### src/rtl/ps2_pkg.sv
// Shared constants and frame FSM encoding for the PS/2 scan-code receiver.
// Latency: n/a (declarations only).
// Backpressure: n/a.
package ps2_pkg;

    localparam int PS2_DATA_BITS = 8;

    localparam logic [7:0] PS2_EXT_CODE   = 8'hE0;
    localparam logic [7:0] PS2_BRK_CODE   = 8'hF0;
    localparam logic [7:0] PS2_PAUSE_CODE = 8'hE1;

    typedef enum logic [1:0] {
        IDLE   = 2'd0,
        DATA   = 2'd1,
        PARITY = 2'd2,
        STOP   = 2'd3
    } ps2_state_t;

endpackage

### src/rtl/ps2_frame_rx.sv
// PS/2 frame deserialiser: sync, ps2Clk glitch filter, start/8 data/parity/stop FSM, timeout.
// Latency: byteValid one clk after the stop-bit sample edge; sample edge FILTER_LEN+2 clk after raw fall.
// Backpressure: none; the PS/2 device cannot be stalled, byteValid is a single-cycle pulse.
// Option: PS2_PARITY_CHECK_EN enables odd-parity checking (default build ignores parity bit).
module ps2_frame_rx
    import ps2_pkg::*;
#(
    parameter int FILTER_LEN     = 8,
    parameter int TIMEOUT_CYCLES = 50000
) (
    input  logic       clk,
    input  logic       rst,
    input  logic       ps2Clk,
    input  logic       ps2Data,
    output logic       byteValid,
    output logic [7:0] rxByte,
    output logic       frameError,
    output logic       frameTimeout
);

    localparam int FW = $clog2(FILTER_LEN + 1);
    localparam int TW = $clog2(TIMEOUT_CYCLES + 1);
    localparam logic [FW-1:0] FILT_LAST = FW'(FILTER_LEN - 1);
    localparam logic [TW-1:0] TMO_LAST  = TW'(TIMEOUT_CYCLES - 1);
    localparam logic [2:0]    BIT_LAST  = 3'(PS2_DATA_BITS - 1);

    logic          clkMeta, clkSync, datMeta, datSync;
    logic          clkFilt;
    logic [FW-1:0] filtCnt;
    logic [TW-1:0] tmoCnt;
    logic          sampleEdge, timeoutHit, parityOk;

    ps2_state_t    state, stateNext;
    logic [2:0]    bitCnt, bitCntNext;
    logic [7:0]    shiftReg, shiftRegNext;
    logic          parBit, parBitNext;
    logic          validNext, errNext;

    // Two-flop synchronisers; idle line level is high.
    always_ff @(posedge clk or negedge rst) begin
        if (!rst) begin
            clkMeta <= 1'b1;
            clkSync <= 1'b1;
            datMeta <= 1'b1;
            datSync <= 1'b1;
        end else begin
            clkMeta <= ps2Clk;
            clkSync <= clkMeta;
            datMeta <= ps2Data;
            datSync <= datMeta;
        end
    end

    // Filtered clock follows the synchronised clock only after FILTER_LEN agreeing samples.
    always_ff @(posedge clk or negedge rst) begin
        if (!rst) begin
            clkFilt <= 1'b1;
            filtCnt <= '0;
        end else if (clkSync != clkFilt) begin
            if (filtCnt == FILT_LAST) begin
                clkFilt <= clkSync;
                filtCnt <= '0;
            end else begin
                filtCnt <= filtCnt + 1'b1;
            end
        end else begin
            filtCnt <= '0;
        end
    end

    // The cycle in which the filtered clock is about to fall is the bit sample point.
    assign sampleEdge = clkFilt & ~clkSync & (filtCnt == FILT_LAST);

    // Inactivity counter: restarts on every sample edge and is held clear while idle.
    always_ff @(posedge clk or negedge rst) begin
        if (!rst) begin
            tmoCnt <= '0;
        end else if (state == IDLE || sampleEdge) begin
            tmoCnt <= '0;
        end else begin
            tmoCnt <= tmoCnt + 1'b1;
        end
    end

    assign timeoutHit = (state != IDLE) && !sampleEdge && (tmoCnt == TMO_LAST);

`ifdef PS2_PARITY_CHECK_EN
    assign parityOk = ^{shiftReg, parBit};
`else
    assign parityOk = 1'b1;
`endif

    // Frame FSM state and datapath registers.
    always_ff @(posedge clk or negedge rst) begin
        if (!rst) begin
            state        <= IDLE;
            bitCnt       <= '0;
            shiftReg     <= '0;
            parBit       <= 1'b0;
            byteValid    <= 1'b0;
            frameError   <= 1'b0;
            frameTimeout <= 1'b0;
        end else begin
            state        <= stateNext;
            bitCnt       <= bitCntNext;
            shiftReg     <= shiftRegNext;
            parBit       <= parBitNext;
            byteValid    <= validNext;
            frameError   <= errNext;
            frameTimeout <= timeoutHit;
        end
    end

    // Next-state logic: start bit, LSB-first data, parity capture, stop check.
    always_comb begin
        stateNext    = state;
        bitCntNext   = bitCnt;
        shiftRegNext = shiftReg;
        parBitNext   = parBit;
        validNext    = 1'b0;
        errNext      = 1'b0;
        if (timeoutHit) begin
            stateNext = IDLE;
            errNext   = 1'b1;
        end else if (sampleEdge) begin
            case (state)
                IDLE: begin
                    if (!datSync) begin
                        stateNext  = DATA;
                        bitCntNext = '0;
                    end
                end
                DATA: begin
                    shiftRegNext = {datSync, shiftReg[7:1]};
                    bitCntNext   = bitCnt + 1'b1;
                    if (bitCnt == BIT_LAST) begin
                        stateNext = PARITY;
                    end
                end
                PARITY: begin
                    parBitNext = datSync;
                    stateNext  = STOP;
                end
                STOP: begin
                    stateNext = IDLE;
                    if (datSync && parityOk) begin
                        validNext = 1'b1;
                    end else begin
                        errNext = 1'b1;
                    end
                end
                default: stateNext = IDLE;
            endcase
        end
    end

    assign rxByte = shiftReg;

endmodule

### src/rtl/ps2_scan_receiver.sv
// PS/2 scan-code receiver: frames bytes, tracks E0/F0 prefixes, holds active-low keyDown and inputValue.
// Latency: outputs update 2 clk after the stop-bit sample edge.
// Backpressure: none; scanStrobe and frameError are single-cycle pulses.
// Option: PS2_PARITY_CHECK_EN (see ps2_frame_rx) rejects frames with bad odd parity.
module ps2_scan_receiver
    import ps2_pkg::*;
#(
    parameter int FILTER_LEN     = 8,
    parameter int TIMEOUT_CYCLES = 50000
) (
    input  logic        clk,
    input  logic        rst,
    input  logic        ps2Clk,
    input  logic        ps2Data,
    output logic        keyDown,
    output logic [15:0] inputValue,
    output logic        scanStrobe,
    output logic        frameError
);

    logic        byteValid;
    logic [7:0]  rxByte;
    logic        frameTimeout;
    logic        extFlag, brkFlag;
    logic [15:0] codeValue;

    ps2_frame_rx #(
        .FILTER_LEN     (FILTER_LEN),
        .TIMEOUT_CYCLES (TIMEOUT_CYCLES)
    ) u_frame_rx (
        .clk          (clk),
        .rst          (rst),
        .ps2Clk       (ps2Clk),
        .ps2Data      (ps2Data),
        .byteValid    (byteValid),
        .rxByte       (rxByte),
        .frameError   (frameError),
        .frameTimeout (frameTimeout)
    );

    assign codeValue = {(extFlag ? PS2_EXT_CODE : 8'h00), rxByte};

    // Prefix tracking and make/break decode into the held-key outputs.
    always_ff @(posedge clk or negedge rst) begin
        if (!rst) begin
            keyDown    <= 1'b1;
            inputValue <= 16'h0000;
            scanStrobe <= 1'b0;
            extFlag    <= 1'b0;
            brkFlag    <= 1'b0;
        end else begin
            scanStrobe <= 1'b0;
            if (byteValid) begin
                case (rxByte)
                    PS2_EXT_CODE:   extFlag <= 1'b1;
                    PS2_BRK_CODE:   brkFlag <= 1'b1;
                    PS2_PAUSE_CODE: ;
                    default: begin
                        if (!brkFlag) begin
                            inputValue <= codeValue;
                            keyDown    <= 1'b0;
                        end else if (codeValue == inputValue && !keyDown) begin
                            // Only the break of the most recently made key releases it.
                            keyDown <= 1'b1;
                        end
                        scanStrobe <= 1'b1;
                        extFlag    <= 1'b0;
                        brkFlag    <= 1'b0;
                    end
                endcase
            end else if (frameTimeout) begin
                // An aborted frame may have split a prefixed sequence; start clean.
                extFlag <= 1'b0;
                brkFlag <= 1'b0;
            end
        end
    end

endmodule
### config.mk
export PLATFORM = ihp-sg13g2
export DESIGN_NAME = ps2_scan_receiver
export DESIGN_NICKNAME = d
export VERILOG_FILES = /design/src/rtl/ps2_pkg.sv /design/src/rtl/ps2_frame_rx.sv /design/src/rtl/ps2_scan_receiver.sv
export SDC_FILE = /design/constraint.sdc
export NUM_CORES = 1
export LEC_CHECK = 0
export ABC_AREA = 1
export BUFFER_PORTS_ARGS = -buffer_cell sg13g2_buf_4
export CAP_MARGIN = 10
export CORE_ASPECT_RATIO = 0.9
export CORE_MARGIN = 20
export CORE_UTILIZATION = 60
export DETAILED_ROUTE_END_ITERATION = 16
export PLACE_DENSITY = 0.85
export REMOVE_ABC_BUFFERS = 1
export SETUP_SLACK_MARGIN = 0.15
export SYNTH_ARGS = -nofsm -noshare
export SYNTH_HDL_FRONTEND = slang
export SYNTH_SLANG_ARGS = --single-unit
### constraint.sdc
create_clock -name clk -period 2.5 [get_ports clk]
set_input_delay 0.25 -clock clk [delete_from_list [all_inputs] [get_ports clk]]
set_output_delay 0.25 -clock clk [all_outputs]
set_load 0.01 [all_outputs]
### ihp-sg13g2_excerpts/config.mk
# Excerpt of ihp-sg13g2/config.mk
# The design's config.mk overrides what is set with ?=.
export DONT_USE_CELLS += \
sg13g2_lgcp_1 \
sg13g2_sighold \
sg13g2_slgcp_1 \
sg13g2_dfrbp_2
export MIN_ROUTING_LAYER    ?= Metal2
export MAX_ROUTING_LAYER    ?= Metal5
### ihp-sg13g2_excerpts/tech.lef
# Excerpt of ihp-sg13g2/lef/sg13g2_tech.lef
LAYER Metal1
  TYPE ROUTING ;
  DIRECTION HORIZONTAL ;
  PITCH 0.42 ;
  WIDTH 0.16 ;
END Metal1
LAYER Metal2
  TYPE ROUTING ;
  DIRECTION VERTICAL ;
  PITCH 0.48 ;
  WIDTH 0.20 ;
END Metal2
LAYER Metal3
  TYPE ROUTING ;
  DIRECTION HORIZONTAL ;
  PITCH 0.42 ;
  WIDTH 0.20 ;
END Metal3
LAYER Metal4
  TYPE ROUTING ;
  DIRECTION VERTICAL ;
  PITCH 0.48 ;
  WIDTH 0.20 ;
END Metal4
LAYER Metal5
  TYPE ROUTING ;
  DIRECTION HORIZONTAL ;
  PITCH 0.42 ;
  WIDTH 0.20 ;
END Metal5
# Excerpt of ihp-sg13g2/lef/sg13g2_stdcell.lef
SITE CoreSite
  CLASS CORE ;
  SIZE 0.48 BY 3.78 ;
END CoreSite
### ihp-sg13g2_excerpts/setRC.tcl
# Excerpt of ihp-sg13g2/setRC.tcl
# Resistance in kohm and capacitance in pF, per um of wire. Final timing uses extracted values instead.
set_layer_rc -layer Metal2 -resistance 2.53519E-03 -capacitance 1.69121E-04
set_layer_rc -layer Metal3 -resistance 1.54329E-03 -capacitance 1.82832E-04
set_layer_rc -layer Metal4 -resistance 6.31424E-04 -capacitance 1.66454E-04
set_layer_rc -layer Metal5 -resistance 6.84051E-04 -capacitance 8.57431E-05
set_wire_rc -signal -resistance 2.07259E-03 -capacitance 1.73072E-04
set_wire_rc -clock -resistance 2.48603E-03 -capacitance 1.44812E-04
### ihp-sg13g2_excerpts/cells.lib
/* An excerpt, not the whole library; the values are those that the flow read. Cells: for some kinds
   of gate, the type with the most total area after synthesis of run 1. Some cells of the worst
   setup path after layout of run 1 are included. Some of that path's arcs have their delay table,
   with only the index points near the path's slews and loads. The other tables are samples, cut to
   their first index points. Everything else is left out. */
/* ihp-sg13g2/lib/sg13g2_stdcell_typ_1p20V_25C.lib */
library (sg13g2_stdcell_typ_1p20V_25C) {
  delay_model : table_lookup;
  capacitive_load_unit (1,pf);
  leakage_power_unit : "1pW";
  time_unit : "1ns";
  voltage_unit : "1V";
  nom_temperature : 25;
  nom_voltage : 1.2;
  operating_conditions (sg13g2_stdcell_typ_1p20V_25C) {
    process : 1;
    temperature : 25;
    voltage : 1.2;
  }
  lu_table_template (TIMING_DELAY_7x7ds1) {
    variable_1 : input_net_transition;
    variable_2 : total_output_net_capacitance;
  }
  power_lut_template (passive_POWER_7x1ds1) {
    variable_1 : input_transition_time;
  }
  cell (sg13g2_dfrbpq_1) {
    area : 48.9888;
    cell_leakage_power : 510.516;
    pin (Q) {
      direction : "output";
      function : "IQ";
      timing () {
        related_pin : "CLK";
        timing_sense : non_unate;
        timing_type : rising_edge;
        cell_rise (TIMING_DELAY_7x7ds1) {
          index_1 ("0.0186, 0.0966");
          index_2 ("0.001, 0.0234");
          values ( \
            "0.156312, 0.221556", \
            "0.193883, 0.259702" \
          );
        }
      }
    }
    pin (CLK) {
      direction : "input";
      capacitance : 0.00276968;
      rise_capacitance : 0.00296935;
      fall_capacitance : 0.00253673;
      internal_power () {
        rise_power (passive_POWER_7x1ds1) {
          index_1 ("0.0186, 0.0966");
          values ( \
            "0.0110468, 0.0106605" \
          );
        }
      }
    }
    pin (D) {
      direction : "input";
      capacitance : 0.00141962;
      rise_capacitance : 0.00140953;
      fall_capacitance : 0.00142972;
    }
    pin (RESET_B) {
      direction : "input";
      capacitance : 0.00508666;
      rise_capacitance : 0.00509659;
      fall_capacitance : 0.00507838;
    }
    ff (IQ,IQN) {
      clear : "RESET_B'";
      clocked_on : "CLK";
      next_state : "D";
    }
  }
  cell (sg13g2_inv_1) {
    area : 5.4432;
    cell_leakage_power : 63.0032;
    pin (Y) {
      direction : "output";
      function : "!(A)";
    }
    pin (A) {
      direction : "input";
      capacitance : 0.00286745;
      rise_capacitance : 0.0029192;
      fall_capacitance : 0.00281571;
    }
  }
  cell (sg13g2_nand2_1) {
    area : 7.2576;
    cell_leakage_power : 81.2456;
    pin (Y) {
      direction : "output";
      function : "!(A*B)";
    }
    pin (A) {
      direction : "input";
      capacitance : 0.00288593;
      rise_capacitance : 0.00292764;
      fall_capacitance : 0.00284422;
    }
    pin (B) {
      direction : "input";
      capacitance : 0.00297812;
      rise_capacitance : 0.00309603;
      fall_capacitance : 0.0028602;
    }
  }
  cell (sg13g2_nand2_2) {
    area : 10.8864;
    pin (Y) {
      direction : "output";
      function : "!(A*B)";
      timing () {
        related_pin : "A";
        timing_sense : negative_unate;
        timing_type : combinational;
        cell_fall (TIMING_DELAY_7x7ds1) {
          index_1 ("0.0966, 0.174, 0.3294");
          index_2 ("0.001, 0.0468");
          values ( \
            "0.0486642, 0.169885", \
            "0.0604594, 0.205843", \
            "0.0763355, 0.262417" \
          );
        }
      }
    }
    pin (A) {
      direction : "input";
      capacitance : 0.00559162;
      rise_capacitance : 0.00568422;
      fall_capacitance : 0.00549903;
    }
    pin (B) {
      direction : "input";
      capacitance : 0.00571313;
      rise_capacitance : 0.00595231;
      fall_capacitance : 0.00547395;
    }
  }
  cell (sg13g2_nand2b_2) {
    area : 14.5152;
    pin (Y) {
      direction : "output";
      function : "!(!A_N*B)";
      timing () {
        related_pin : "B";
        timing_sense : negative_unate;
        timing_type : combinational;
        cell_rise (TIMING_DELAY_7x7ds1) {
          index_1 ("0.0186, 0.0966");
          index_2 ("0.001, 0.0468");
          values ( \
            "0.0202435, 0.0865096", \
            "0.0386663, 0.129232" \
          );
        }
      }
    }
    pin (A_N) {
      direction : "input";
      capacitance : 0.00219968;
      rise_capacitance : 0.00223209;
      fall_capacitance : 0.00216728;
    }
    pin (B) {
      direction : "input";
      capacitance : 0.00561566;
      rise_capacitance : 0.00570838;
      fall_capacitance : 0.00552294;
    }
  }
  cell (sg13g2_nand4_1) {
    area : 10.8864;
    pin (Y) {
      direction : "output";
      function : "!(A*B*C*D)";
      timing () {
        related_pin : "A";
        timing_sense : negative_unate;
        timing_type : combinational;
        cell_fall (TIMING_DELAY_7x7ds1) {
          index_1 ("0.0966, 0.174");
          index_2 ("0.001, 0.0234");
          values ( \
            "0.0832838, 0.269501", \
            "0.101703, 0.302745" \
          );
        }
      }
    }
    pin (A) {
      direction : "input";
      capacitance : 0.00287103;
      rise_capacitance : 0.00290247;
      fall_capacitance : 0.00283958;
    }
    pin (B) {
      direction : "input";
      capacitance : 0.00301034;
      rise_capacitance : 0.00310698;
      fall_capacitance : 0.00291369;
    }
    pin (C) {
      direction : "input";
      capacitance : 0.00302907;
      rise_capacitance : 0.00313842;
      fall_capacitance : 0.00291972;
    }
    pin (D) {
      direction : "input";
      capacitance : 0.00299934;
      rise_capacitance : 0.00312127;
      fall_capacitance : 0.00287742;
    }
  }
  cell (sg13g2_nor2_1) {
    area : 7.2576;
    cell_leakage_power : 82.9235;
    pin (Y) {
      direction : "output";
      function : "!(A+B)";
    }
    pin (A) {
      direction : "input";
      capacitance : 0.00304068;
      rise_capacitance : 0.00301218;
      fall_capacitance : 0.00306918;
    }
    pin (B) {
      direction : "input";
      capacitance : 0.00291906;
      rise_capacitance : 0.00299277;
      fall_capacitance : 0.00284534;
    }
  }
  cell (sg13g2_nor2b_2) {
    area : 12.7008;
    pin (Y) {
      direction : "output";
      function : "!(A+!B_N)";
      timing () {
        related_pin : "B_N";
        timing_sense : positive_unate;
        timing_type : combinational;
        cell_rise (TIMING_DELAY_7x7ds1) {
          index_1 ("0.0186, 0.0966");
          index_2 ("0.001, 0.0468, 0.078");
          values ( \
            "0.0785573, 0.213982, 0.30378", \
            "0.116584, 0.252127, 0.34221" \
          );
        }
      }
    }
    pin (A) {
      direction : "input";
      capacitance : 0.00567165;
      rise_capacitance : 0.00582798;
      fall_capacitance : 0.00551533;
    }
    pin (B_N) {
      direction : "input";
      capacitance : 0.00268047;
      rise_capacitance : 0.00272502;
      fall_capacitance : 0.00263592;
    }
  }
  cell (sg13g2_nor3_2) {
    area : 16.3296;
    pin (Y) {
      direction : "output";
      function : "!(A+B+C)";
      timing () {
        related_pin : "C";
        timing_sense : negative_unate;
        timing_type : combinational;
        cell_rise (TIMING_DELAY_7x7ds1) {
          index_1 ("0.0186, 0.0966, 0.174, 0.3294, 0.6408");
          index_2 ("0.001, 0.0468, 0.078");
          values ( \
            "0.0462979, 0.253526, 0.390759", \
            "0.0695274, 0.282839, 0.420789", \
            "0.0837911, 0.313448, 0.451341", \
            "0.103388, 0.372808, 0.514885", \
            "0.131708, 0.469908, 0.631673" \
          );
        }
      }
    }
    pin (A) {
      direction : "input";
      capacitance : 0.00575969;
      rise_capacitance : 0.00569391;
      fall_capacitance : 0.00582547;
    }
    pin (B) {
      direction : "input";
      capacitance : 0.0057518;
      rise_capacitance : 0.00575015;
      fall_capacitance : 0.00575344;
    }
    pin (C) {
      direction : "input";
      capacitance : 0.00557185;
      rise_capacitance : 0.00574315;
      fall_capacitance : 0.00540054;
    }
  }
}
The excerpt's cells in the synthesized netlist of run 1
Cells by type: dfrbpq_1 (count 54, area of all instances 2645.4 µm²); inv_1 (count 45, area of all instances 244.9 µm²); nand2_1 (count 32, area of all instances 232.2 µm²); nor2_1 (count 32, area of all instances 232.2 µm²); nand4_1 (count 5, area of all instances 54.4 µm²); nor3_2 (count 3, area of all instances 49.0 µm²); nand2_2 (count 2, area of all instances 21.8 µm²); nand2b_2 (count 1, area of all instances 14.5 µm²); nor2b_2 (count 1, area of all instances 12.7 µm²); types not in the excerpt (17) (count 87, area of all instances 838.2 µm²); all cells (count 262, area of all instances 4345.4 µm²).

Cell delays on the worst setup path of the routed design of run 1
Loads are pin plus wire capacitance. Wire resistance can move a delay away from a plain table lookup.

Path kind: register to register. Clock arrival at the launching flip-flop: 0.2281 ns.

Arc by arc: dfrbpq_1 (pins CLK -> Q, edge in and out rise -> rise, wire delay to the input 0.0000 ns, input transition 0.0440 ns, load capacitance 0.0130 pF, cell delay 0.2035 ns, arrival at the output 0.4316 ns); nand2_2 (pins B -> Y, edge in and out rise -> fall, wire delay to the input 0.0000 ns, input transition 0.0613 ns, load capacitance 0.0146 pF, cell delay 0.0782 ns, arrival at the output 0.5098 ns); nor3_2 (pins C -> Y, edge in and out fall -> rise, wire delay to the input 0.0001 ns, input transition 0.0593 ns, load capacitance 0.0197 pF, cell delay 0.1443 ns, arrival at the output 0.6542 ns); nand4_1 (pins A -> Y, edge in and out rise -> fall, wire delay to the input 0.0002 ns, input transition 0.1560 ns, load capacitance 0.0125 pF, cell delay 0.1988 ns, arrival at the output 0.8532 ns); nor3_2 (pins C -> Y, edge in and out fall -> rise, wire delay to the input 0.0001 ns, input transition 0.1848 ns, load capacitance 0.0145 pF, cell delay 0.1534 ns, arrival at the output 1.0067 ns); nand4_1 (pins A -> Y, edge in and out rise -> fall, wire delay to the input 0.0001 ns, input transition 0.1412 ns, load capacitance 0.0134 pF, cell delay 0.2012 ns, arrival at the output 1.2080 ns); nor3_2 (pins C -> Y, edge in and out fall -> rise, wire delay to the input 0.0001 ns, input transition 0.1862 ns, load capacitance 0.0205 pF, cell delay 0.1842 ns, arrival at the output 1.3924 ns); nand2_2 (pins A -> Y, edge in and out rise -> fall, wire delay to the input 0.0001 ns, input transition 0.1751 ns, load capacitance 0.0115 pF, cell delay 0.0939 ns, arrival at the output 1.4864 ns); nand2b_2 (pins B -> Y, edge in and out fall -> rise, wire delay to the input 0.0002 ns, input transition 0.0689 ns, load capacitance 0.0033 pF, cell delay 0.0362 ns, arrival at the output 1.5228 ns); nor2b_2 (pins B_N -> Y, edge in and out rise -> rise, wire delay to the input 0.0000 ns, input transition 0.0269 ns, load capacitance 0.0027 pF, cell delay 0.0877 ns, arrival at the output 1.6105 ns).

Data arrival time: 1.6105 ns. Required time: 2.6189 ns. Path slack: 1.0084 ns.

==> results of run 1 <==
==> power breakdown <==
| group | switching, W | total (W) | internal (W) |
|---|---|---|---|
| clock network | 0.000172 | 0.000307 | 0.000135 |
| logic | 0.0000715 | 0.000104 | 0.0000329 |
| registers | 0.0000231 | 0.00125 | 0.00122 |
==> state kept, by name, indices dropped and copies added, names as in the netlist, 2 cells and up <==
| register | flops |
|---|---|
| u_frame_rx.filtCnt | 4 |
| inputValue | 9 |
| u_frame_rx.rxByte | 8 |
| u_frame_rx.tmoCnt | 16 |
| u_frame_rx.state | 2 |
| u_frame_rx.bitCnt | 3 |
==> layer usage <==
layer / vias to the layer above / GRT usage (%)
Metal4: 0 / 0
Metal2: 744 / 15.2
Metal3: 14 / 8.75
Metal5: - / 0
Metal1: 940 / -
==> placed cells by master (no fill, tap or decap), types with 5 or more instances in the layout <==
master    netlist  layout
a21oi_1         8       8
buf_1          10      12
buf_4           0      26
dfrbpq_1       54      54
inv_1          45      47
nand2_1        32      32
nand4_1         5       5
nor2_1         32      32
nor3_1         19      19
o21ai_1        25      25
tielo           1       5
==> worst max-delay path, cell delays in order, from the launching register on <==
cell and delay (ps):
dfrbpq_1 200, nand2_2 80, nor3_2 140, nand4_1 200, nor3_2 150, nand4_1 200, nor3_2 180, nand2_2 90
nand2b_2 40, nor2b_2 90
==> metrics by stage <==
| stage | power, W | hold slack [ps] | instances | area [µm²] | setup slack (ps) |
|---|---|---|---|---|---|
| floorplan | 0.00132 | 184 | 256 | 4300 | 1180 |
| global placement | 0.00136 | 184 | 286 | 4640 | 1090 |
| detailed placement | 0.00137 | 184 | 286 | 4640 | 1010 |
| CTS | 0.00167 | 121 | 297 | 4790 | 1000 |
| global route | 0.00171 | 114 | 297 | 4790 | 876 |
| finish | 0.00166 | 131 | 297 | 4790 | 1010 |
==> worst min path at each step <==
stage	cells after the start	start	slack [ps]	endpoint
2_1_floorplan	0	u_frame_rx.clkMeta	180	u_frame_rx.clkSync
4_1_cts	2	ps2Clk	120	u_frame_rx.clkMeta
3_5_place_dp	0	u_frame_rx.clkMeta	180	u_frame_rx.clkSync
6_report	2	ps2Clk	130	u_frame_rx.clkMeta
3_3_place_gp	0	u_frame_rx.datMeta	180	u_frame_rx.datSync
5_1_grt	2	ps2Clk	110	u_frame_rx.clkMeta
==> synth_stat cells <==
cell      instances
a21oi_1           8
a221oi_1          1
a22oi_1           2
and2_1            1
and4_1            1
buf_1            10
dfrbpq_1         54
inv_1            45
mux2_1            2
nand2_1          32
nand2_2           2
nand2b_1          3
nand2b_2          1
nand3_1           3
nand4_1           5
nor2_1           32
nor2b_1           2
nor2b_2           1
nor3_1           19
nor3_2            3
nor4_1            3
o21ai_1          25
or3_1             1
tielo             1
xnor2_1           2
xor2_1            3
==> layout make-up <==
type | count | area (µm²) | share of cell area, %
Sequential cell | 54 | 2650 | 55.3
Multi-Input combinational cell | 152 | 1380 | 28.7
Timing Repair Buffer | 30 | 343 | 7.16
Inverter | 45 | 245 | 5.12
Clock buffer | 9 | 131 | 2.73
Tie cell | 5 | 36.3 | 0.758
Clock inverter | 2 | 10.9 | 0.227
==> cells by family (layout without fill, tap and decap cells) <==
logic type / after synthesis / in the layout
buf+inv: 55 / 86
other cells: 1 / 5
mux: 2 / 2
compound gates: 36 / 36
simple gates: 109 / 109
flops: 54 / 54
xor+xnor: 5 / 5
==> results.toml, run 1 <==
[status]
status = "finished, final reports clean"

[cells_and_area]
areaGrowthSynthToFinish_pct = 10.1
drive_gt1_share_pct = 11.4
n_antenna_cell = 0
fin_nets = 301
fin_util_pct = 70.9
n_fill_cell = 293

[worst_setup_path]
end_kind = "register"
crit_fanout = 5
cp-endpoint = "u_frame_rx.tmoCnt[15]"
rr_worst_depth = 9
reg2reg_from = "u_frame_rx.tmoCnt[0]"
reg2reg_slack_ps = 1010
required_ps = 2620
path_class = "register to register"
cp-startpoint = "u_frame_rx.tmoCnt[0]"
r2r-end = "u_frame_rx.tmoCnt[15]"
arrival_ps = 1610
critPathLaunchType = "register"

[power_and_ir_drop]
ir_worst_vdd_v = 0.00319
power.leakage_nw = 151
p_per_area_nw_per_um2 = 347

[floorplan]
row_count = 20
io_pins = 23
die_area_um2 = 15700
start_util_pct = 64.4
die_h_um = 121
taps = 0
fp.dieW_um = 130
coreArea_um2 = 6750

[logic_synthesis]
syn-mean-instance-area_um2 = 16.6
synth_area_um2 = 4350
ys_types = 26
yosys.area_share.simple_pct = 21.4
synth_comb_area_leader = "simple AND/OR/NAND/NOR gates"
yosysTopAreaCell = "dfrbpq_1"
synthMuxAreaShare_pct = 0.835
synthXorXnorAreaFrac_pct = 1.67
yosys_warnings = 1
ys_seq_area_share_pct = 60.9
postSynthCellCount = 262
synth_compound_area_share_pct = 7.72
ys_ff_latch = 54
yosysTopAreaCellShare_pct = 60.9
synth.area.top_cells = "dfrbpq_1 (61%), inv_1 (5.6%), nand2_1 (5.3%), nor2_1 (5.3%), o21ai_1 (5.2%)"

[sta]
slew_headroom_pct = 91.1
setup_viol = 0
rsz0062_at_grt = "no"
worstMarginPinSlew_ps = 223
fmax_mhz = 670
fin_skew_ps = 5.61
hold_viol = 0
drv_slew = 0
finalCriticalPeriod_ps = 1490
fin_tns_setup_ps = 0
fin_crit_sh_pct = 59.7
fanout_violations = 0

[drt]
vias = 1698
drt-metal2-wl_mm = 3.40
vias_per_cell = 5.72
drtPass1Iterations = 4
wl_per_cell_um = 20.4
wl_metal4_um = 52
drc_errors = 0
antenna_left = 0
highest_layer = "Metal4"
route.metal3.wl_mm = 2.61
wirelength_mm = 6.05
drt_iter0_drc = 72

[placement]
gp_congestion = 0.509
port_buffers = 17
dp_hpwl_mm = 4.74

[clock_tree]
insertion_delay_ps = 230
cts_tree = "built"
path_clk_slew_ps = 50
cts_root_buf = "buf_4"
cts_resized = 0
ctsLongestPathBuffers = 2
cts-htree-levels = 3
cts_hold_buf = 0
postCtsSetupRepairBufs = 0
clkSinkCount = 54
cts_buffers = 9

[job]
drv_cap = 0

[grt]
grt_max_degree = 9
antenna_found_initial = 0
overflow = 0
grt_pass1_vias = 1732
gr-usage-all-layers_pct = 5.73
grt_pass1_wl_mm = 10.2

[min_path]
hold_class = "input port to register"
(Power assumes the default switching activity.)
==> run 2, diff against run 1 <==
--- a/config.mk
+++ b/config.mk
@@ -10,9 +10,9 @@
 export CAP_MARGIN = 10
 export CORE_ASPECT_RATIO = 0.9
 export CORE_MARGIN = 20
-export CORE_UTILIZATION = 60
+export CORE_UTILIZATION = 58
 export DETAILED_ROUTE_END_ITERATION = 16
-export PLACE_DENSITY = 0.85
+export PLACE_DENSITY = 0.82
 export REMOVE_ABC_BUFFERS = 1
 export SETUP_SLACK_MARGIN = 0.15
 export SYNTH_ARGS = -nofsm -noshare
==> constraint.sdc (replaced) <==
create_clock -name clk -period 1.5 [get_ports clk]
set_input_delay 0.15 -clock clk [delete_from_list [all_inputs] [get_ports clk]]
set_output_delay 0.15 -clock clk [all_outputs]
set_load 0.01 [all_outputs]
==> results.toml, run 2 (synthesis gave the netlist of run 1 again) <==
[cells_and_area]
fin_cells = 318
areaGrowthSynthToFinish_pct = 15.0
largest_reg_flops = 16
regMostFlops = "u_frame_rx.tmoCnt"
drive_gt1_share_pct = 16.0
n_antenna_cell = 0
fin_nets = 322
layout_common_cells = "dfrbpq_1 (52), inv_1 (44), buf_1 (31)"
layout_commonest_cell = "dfrbpq_1"

[power_and_ir_drop]
combPwrFrac_pct = 6.7
p_sw_w = 0.000450
p_seq_share_pct = 75.0
swShare_pct = 16.2
ir_worst_vdd_v = 0.00519
internal-power_w = 0.00233
p_per_area_nw_per_um2 = 556
pwr-share-clk_pct = 18.3
power.leakage_nw = 165

[sta]
setup_viol = 0
finalCriticalPeriod_ps = 1380
fin_skew_ps = 9.20
finalWorstSetupSlack_ps = 115
rsz0062_at_grt = "yes"
fin_tns_setup_ps = 0
holdWs_ps = 36.8
drv_slew = 0
fin_crit_sh_pct = 92.3
fmax_mhz = 722
worstMarginPinSlew_ps = 235
fanout_violations = 0
hold_viol = 0
slew_headroom_pct = 90.6

[clock_tree]
cts_buffers = 9
path_clk_slew_ps = 50
ctsLongestPathBuffers = 2
cts_hold_buf = 0
cts-htree-levels = 3
insertion_delay_ps = 230
cts_root_buf = "buf_4"
cts_tree = "built"
clkSinkCount = 54

[grt]
grt_pass1_wl_mm = 10.1
antenna_found_initial = 0
grt_max_degree = 9
overflow = 0
grt_pass1_vias = 1738
gr-usage-all-layers_pct = 5.46

[drt]
drt-metal2-wl_mm = 3.65
vias = 1776
highest_layer = "Metal4"
wirelength_mm = 6.36
drc_errors = 0
antenna_left = 0
drt_iter0_drc = 56
wl_metal4_um = 59
drtPass1Iterations = 4
route.metal3.wl_mm = 2.66
wl_per_cell_um = 20.0
vias_per_cell = 5.58

[worst_setup_path]
crit_fanout = 4
reg2reg_from = "u_frame_rx.tmoCnt[0]"
path_class = "register to register"
arrival_ps = 1490
required_ps = 1610
end_kind = "register"
critPathLaunchType = "register"
cp-startpoint = "u_frame_rx.tmoCnt[0]"

[min_path]
hold_class = "input port to register"
min_from = "ps2Data"

[floorplan]
start_util_pct = 60.3
io_pins = 23
die_area_um2 = 16000
fp.dieW_um = 131
row_count = 21
die_h_um = 122
coreArea_um2 = 7200
taps = 0

[job]
drv_cap = 0

[placement]
dp_slack_ps = 120
dp_hpwl_mm = 4.79
placedCellCount = 290
gp_congestion = 0.513
port_buffers = 17

[status]
status = "finished, final reports clean"
run 2: changes by cell type in the layout (fill, tap and decap cells not counted), sizes merged:
cell  previous run  this run
buf             39        60
run 2: power groups by stage:
stage	clock, W	sequential (W)	combinational [W]
after floorplan	0	0.00210	0.000107
after global placement	0	0.00210	0.000166
after detailed placement	0	0.00211	0.000174
after CTS	0.000517	0.00208	0.000175
after global routing	0.000562	0.00209	0.000214
final	0.000510	0.00208	0.000186
run 2: what timing repair did:
action	4_1_cts	5_1_grt
pin swaps	0	5
setup buffers	1	16
resized for setup	2	16
setup endpoints to repair	5	27
run 2: final timing paths:
kind / slack, ps / cells after the start / to
worst max-delay path: 120 / 9 / u_frame_rx.tmoCnt[15]
worst max register to register: 120 / 9 / u_frame_rx.tmoCnt[15]
min in group asynchronous: 130 / 1 / inputValue[5]
worst min register to register: 200 / 0 / u_frame_rx.clkSync
max in group asynchronous: 890 / 3 / u_frame_rx.tmoCnt[0]
worst min-delay path: 40 / 2 / u_frame_rx.datMeta
run 2: critical path, stage by stage, from the launching register on:
cell and delay (ps):
dfrbpq_2 200, nand2_2 60, nor3_2 100, nand4_1 200
nor3_2 140, nand4_1 170, nor3_2 190, nand2_2 80
nand2b_2 30, nor2b_2 90
run 2: through the flow:
| step | util (%) | total power [W] | cell area [µm²] |
|---|---|---|---|
| finish | 69.4 | 0.00278 | 5000 |
| global route | 69.4 | 0.00287 | 5000 |
| CTS | 67.1 | 0.00277 | 4830 |
| detailed placement | 64.9 | 0.00228 | 4670 |
| global placement | 64.9 | 0.00227 | 4670 |
| floorplan | - | 0.00220 | 4300 |
run 2: metal layers:
| metal | up-vias | global-route usage (%) |
|---|---|---|
| Metal4 | 0 | 0 |
| Metal1 | 985 | - |
| Metal3 | 19 | 8.42 |
| Metal2 | 772 | 14.4 |
| Metal5 | - | 0 |
run 2: area by class of cell:
type,count,area [µm²]
Multi-Input combinational cell,152,1420
Timing Repair Buffer,51,499
Sequential cell,54,2650
Inverter,45,250
Tie cell,5,36.3
Fill cell,335,2200
Clock inverter,2,10.9
Clock buffer,9,131
==> run 3, diff against run 2 <==
--- a/config.mk
+++ b/config.mk
@@ -5,11 +5,9 @@
 export SDC_FILE = /design/constraint.sdc
 export NUM_CORES = 1
 export LEC_CHECK = 0
-export ABC_AREA = 1
 export BUFFER_PORTS_ARGS = -buffer_cell sg13g2_buf_4
 export CAP_MARGIN = 10
 export CORE_ASPECT_RATIO = 0.9
-export CORE_MARGIN = 20
 export CORE_UTILIZATION = 58
 export DETAILED_ROUTE_END_ITERATION = 16
 export PLACE_DENSITY = 0.82
==> results.toml, run 3 <==
[status]
status = "finished, final reports clean"

[worst_setup_path]
cp-startpoint = "u_frame_rx.filtCnt[0]"
cp_cell_sequence = "nand3_1, nor4_2, nand2_2, mux2_1"
path_class = "register to register"
crit_fanout = 8
critPathLaunchType = "register"
end_kind = "register"
reg2reg_from = "u_frame_rx.filtCnt[0]"
required_ps = 1610
crit_buf_inv = 0
crit_family = "simple AND/OR/NAND/NOR gates"
critPathMaxStageDelay_ps = 280
arrival_ps = 1370
slowest_stage = "nor4_2"

[floorplan]
taps = 0
fp.dieW_um = 129
row_count = 21
start_util_pct = 61.9
die_area_um2 = 15300
die_h_um = 119
coreArea_um2 = 7390
io_pins = 23

[power_and_ir_drop]
finalPower_w = 0.00267
power.leakage_nw = 176
ir_worst_vdd_v = 0.00322
p_per_area_nw_per_um2 = 534

[sta]
finalCriticalPeriod_ps = 1260
drv_slew = 0
finalWorstSetupSlack_ps = 244
rsz0062_at_grt = "no"
slew_headroom_pct = 88.4
setup_viol = 0
worstMarginPinSlew_ps = 290
fin_skew_ps = 1.91
fin_crit_sh_pct = 83.7
fin_tns_setup_ps = 0
hold_viol = 0
fanout_violations = 0
fmax_mhz = 796

[drt]
antenna_left = 0
wirelength_mm = 5.83
drt_iter0_drc = 56
vias_per_cell = 5.96
drtPass1Iterations = 4
drc_errors = 0
wl_per_cell_um = 21.6
vias = 1610

[clock_tree]
insertion_delay_ps = 230
cts_resized = 0
ctsLongestPathBuffers = 2
postCtsSetupRepairBufs = 0
clkSinkCount = 54
cts_buffers = 9
cts_root_buf = "buf_4"
path_clk_slew_ps = 50
cts_hold_buf = 0
cts_tree = "built"
cts-htree-levels = 3

[grt]
grt_pass1_wl_mm = 9.67
overflow = 0
grt_max_degree = 9
grt_pass1_vias = 1670
antenna_found_initial = 0
gr-usage-all-layers_pct = 5.62

[placement]
port_buffers = 17
dp_hpwl_mm = 4.46
dp_slack_ps = 245
gp_congestion = 0.466

[logic_synthesis]
synth_comb_area_leader = "simple AND/OR/NAND/NOR gates"
synthXorXnorAreaFrac_pct = 6.66
postSynthCellCount = 236
synth_flop_cell = "dfrbpq_1"
yosys.area_share.simple_pct = 19.4
synth.area.top_cells = "dfrbpq_1 (58%), mux2_1 (7.5%), xnor2_1 (5.1%), nor2_1 (3.0%), nand4_1 (2.6%)"
synth_commonest_cells = "dfrbpq_1 (54), mux2_1 (19), nor2_1 (19)"
yosysTopAreaCell = "dfrbpq_1"
syn-mean-instance-area_um2 = 19.4
synth_area_um2 = 4580
ys_types = 30
yosysMostFrequentCell = "dfrbpq_1"
synthMuxAreaShare_pct = 7.53
synth_compound_area_share_pct = 4.80
yosysTopAreaCellShare_pct = 57.8
ys_seq_area_share_pct = 57.8
ys_ff_latch = 54
yosys_warnings = 1

[cells_and_area]
drive_gt1_share_pct = 10.7
layout_common_cells = "dfrbpq_1 (54), buf_4 (26), nor2_1 (19), mux2_1 (19)"
fin_nets = 274
regMostFlops = "u_frame_rx.tmoCnt"
n_antenna_cell = 0
areaGrowthSynthToFinish_pct = 9.36
largest_reg_flops = 16
layout_commonest_cell = "dfrbpq_1"

[min_path]
min_from = "ps2Data"
hold_class = "input port to register"

[job]
drv_cap = 0
==> run 3: cell types whose count changed after synthesis, moves of 6 or more <==
cell     delta
o21ai_1    -13
nor2_1     -13
xnor2_1    +14
nor3_1     -10
inv_1      -31
nand2_1    -22
mux2_1     +17
nand4_1     +6
==> run 3: final timing paths <==
check,to,slack (ps),depth (start not counted)
worst max-delay path,u_frame_rx.rxByte[6],240,4
worst min-delay path,u_frame_rx.datMeta,30,2
worst max register to register,u_frame_rx.rxByte[6],240,4
worst min register to register,u_frame_rx.datSync,200,0
max in group asynchronous,u_frame_rx.frameError,860,3
min in group asynchronous,u_frame_rx.rxByte[3],110,1
==> run 3: metrics by stage <==
step | hold slack [ps] | instance area, µm² | instances | util [%]
global route | 5.91 | 5000 | 270 | 67.7
floorplan | 184 | 4510 | 228 | -
detailed placement | 184 | 4860 | 259 | 65.8
CTS | 21.3 | 5000 | 270 | 67.7
global placement | 184 | 4860 | 259 | 65.8
finish | 33.2 | 5000 | 270 | 67.7
==> run 3: layout make-up <==
| class | instances | area (µm²) |
|---|---|---|
| clock buffer | 9 | 131 |
| inverter | 14 | 76.2 |
| sequential | 54 | 2650 |
| timing repair buffer | 31 | 348 |
| multi-input combinational | 155 | 1760 |
| clock inverter | 2 | 10.9 |
| fill | 340 | 2390 |
| tie | 5 | 36.3 |
==> run 3: logic make-up after synthesis <==
family                 count (synthesis)
flip-flops                            54
AND/OR/NAND/NOR                       92
other                                  1
AO/OA/AOI/OAI                         23
buffers and inverters                 26
multiplexers                          19
XOR/XNOR                              21
==> run 3: metal layers <==
| metal | track usage, % | up-vias | wire length, µm |
|---|---|---|---|
| Metal5 | 0 | - | 0 |
| Metal4 | 0 | 0 | 48 |
| Metal3 | 8.90 | 11 | 2520 |
| Metal2 | 14.1 | 682 | 3260 |
| Metal1 | - | 917 | - |
==> run 3: power breakdown <==
group          total (W)  internal, W  switching [W]
Sequential       0.00205      0.00202      0.0000341
Combinational   0.000123    0.0000480      0.0000749
Clock           0.000498     0.000225       0.000273
==> run 3: worst register-to-register path, stage by stage, from the launching register on <==
cell	delay [ps]
dfrbpq_1	220
nand3_1	210
nor4_2	280
nand2_2	240
mux2_1	180
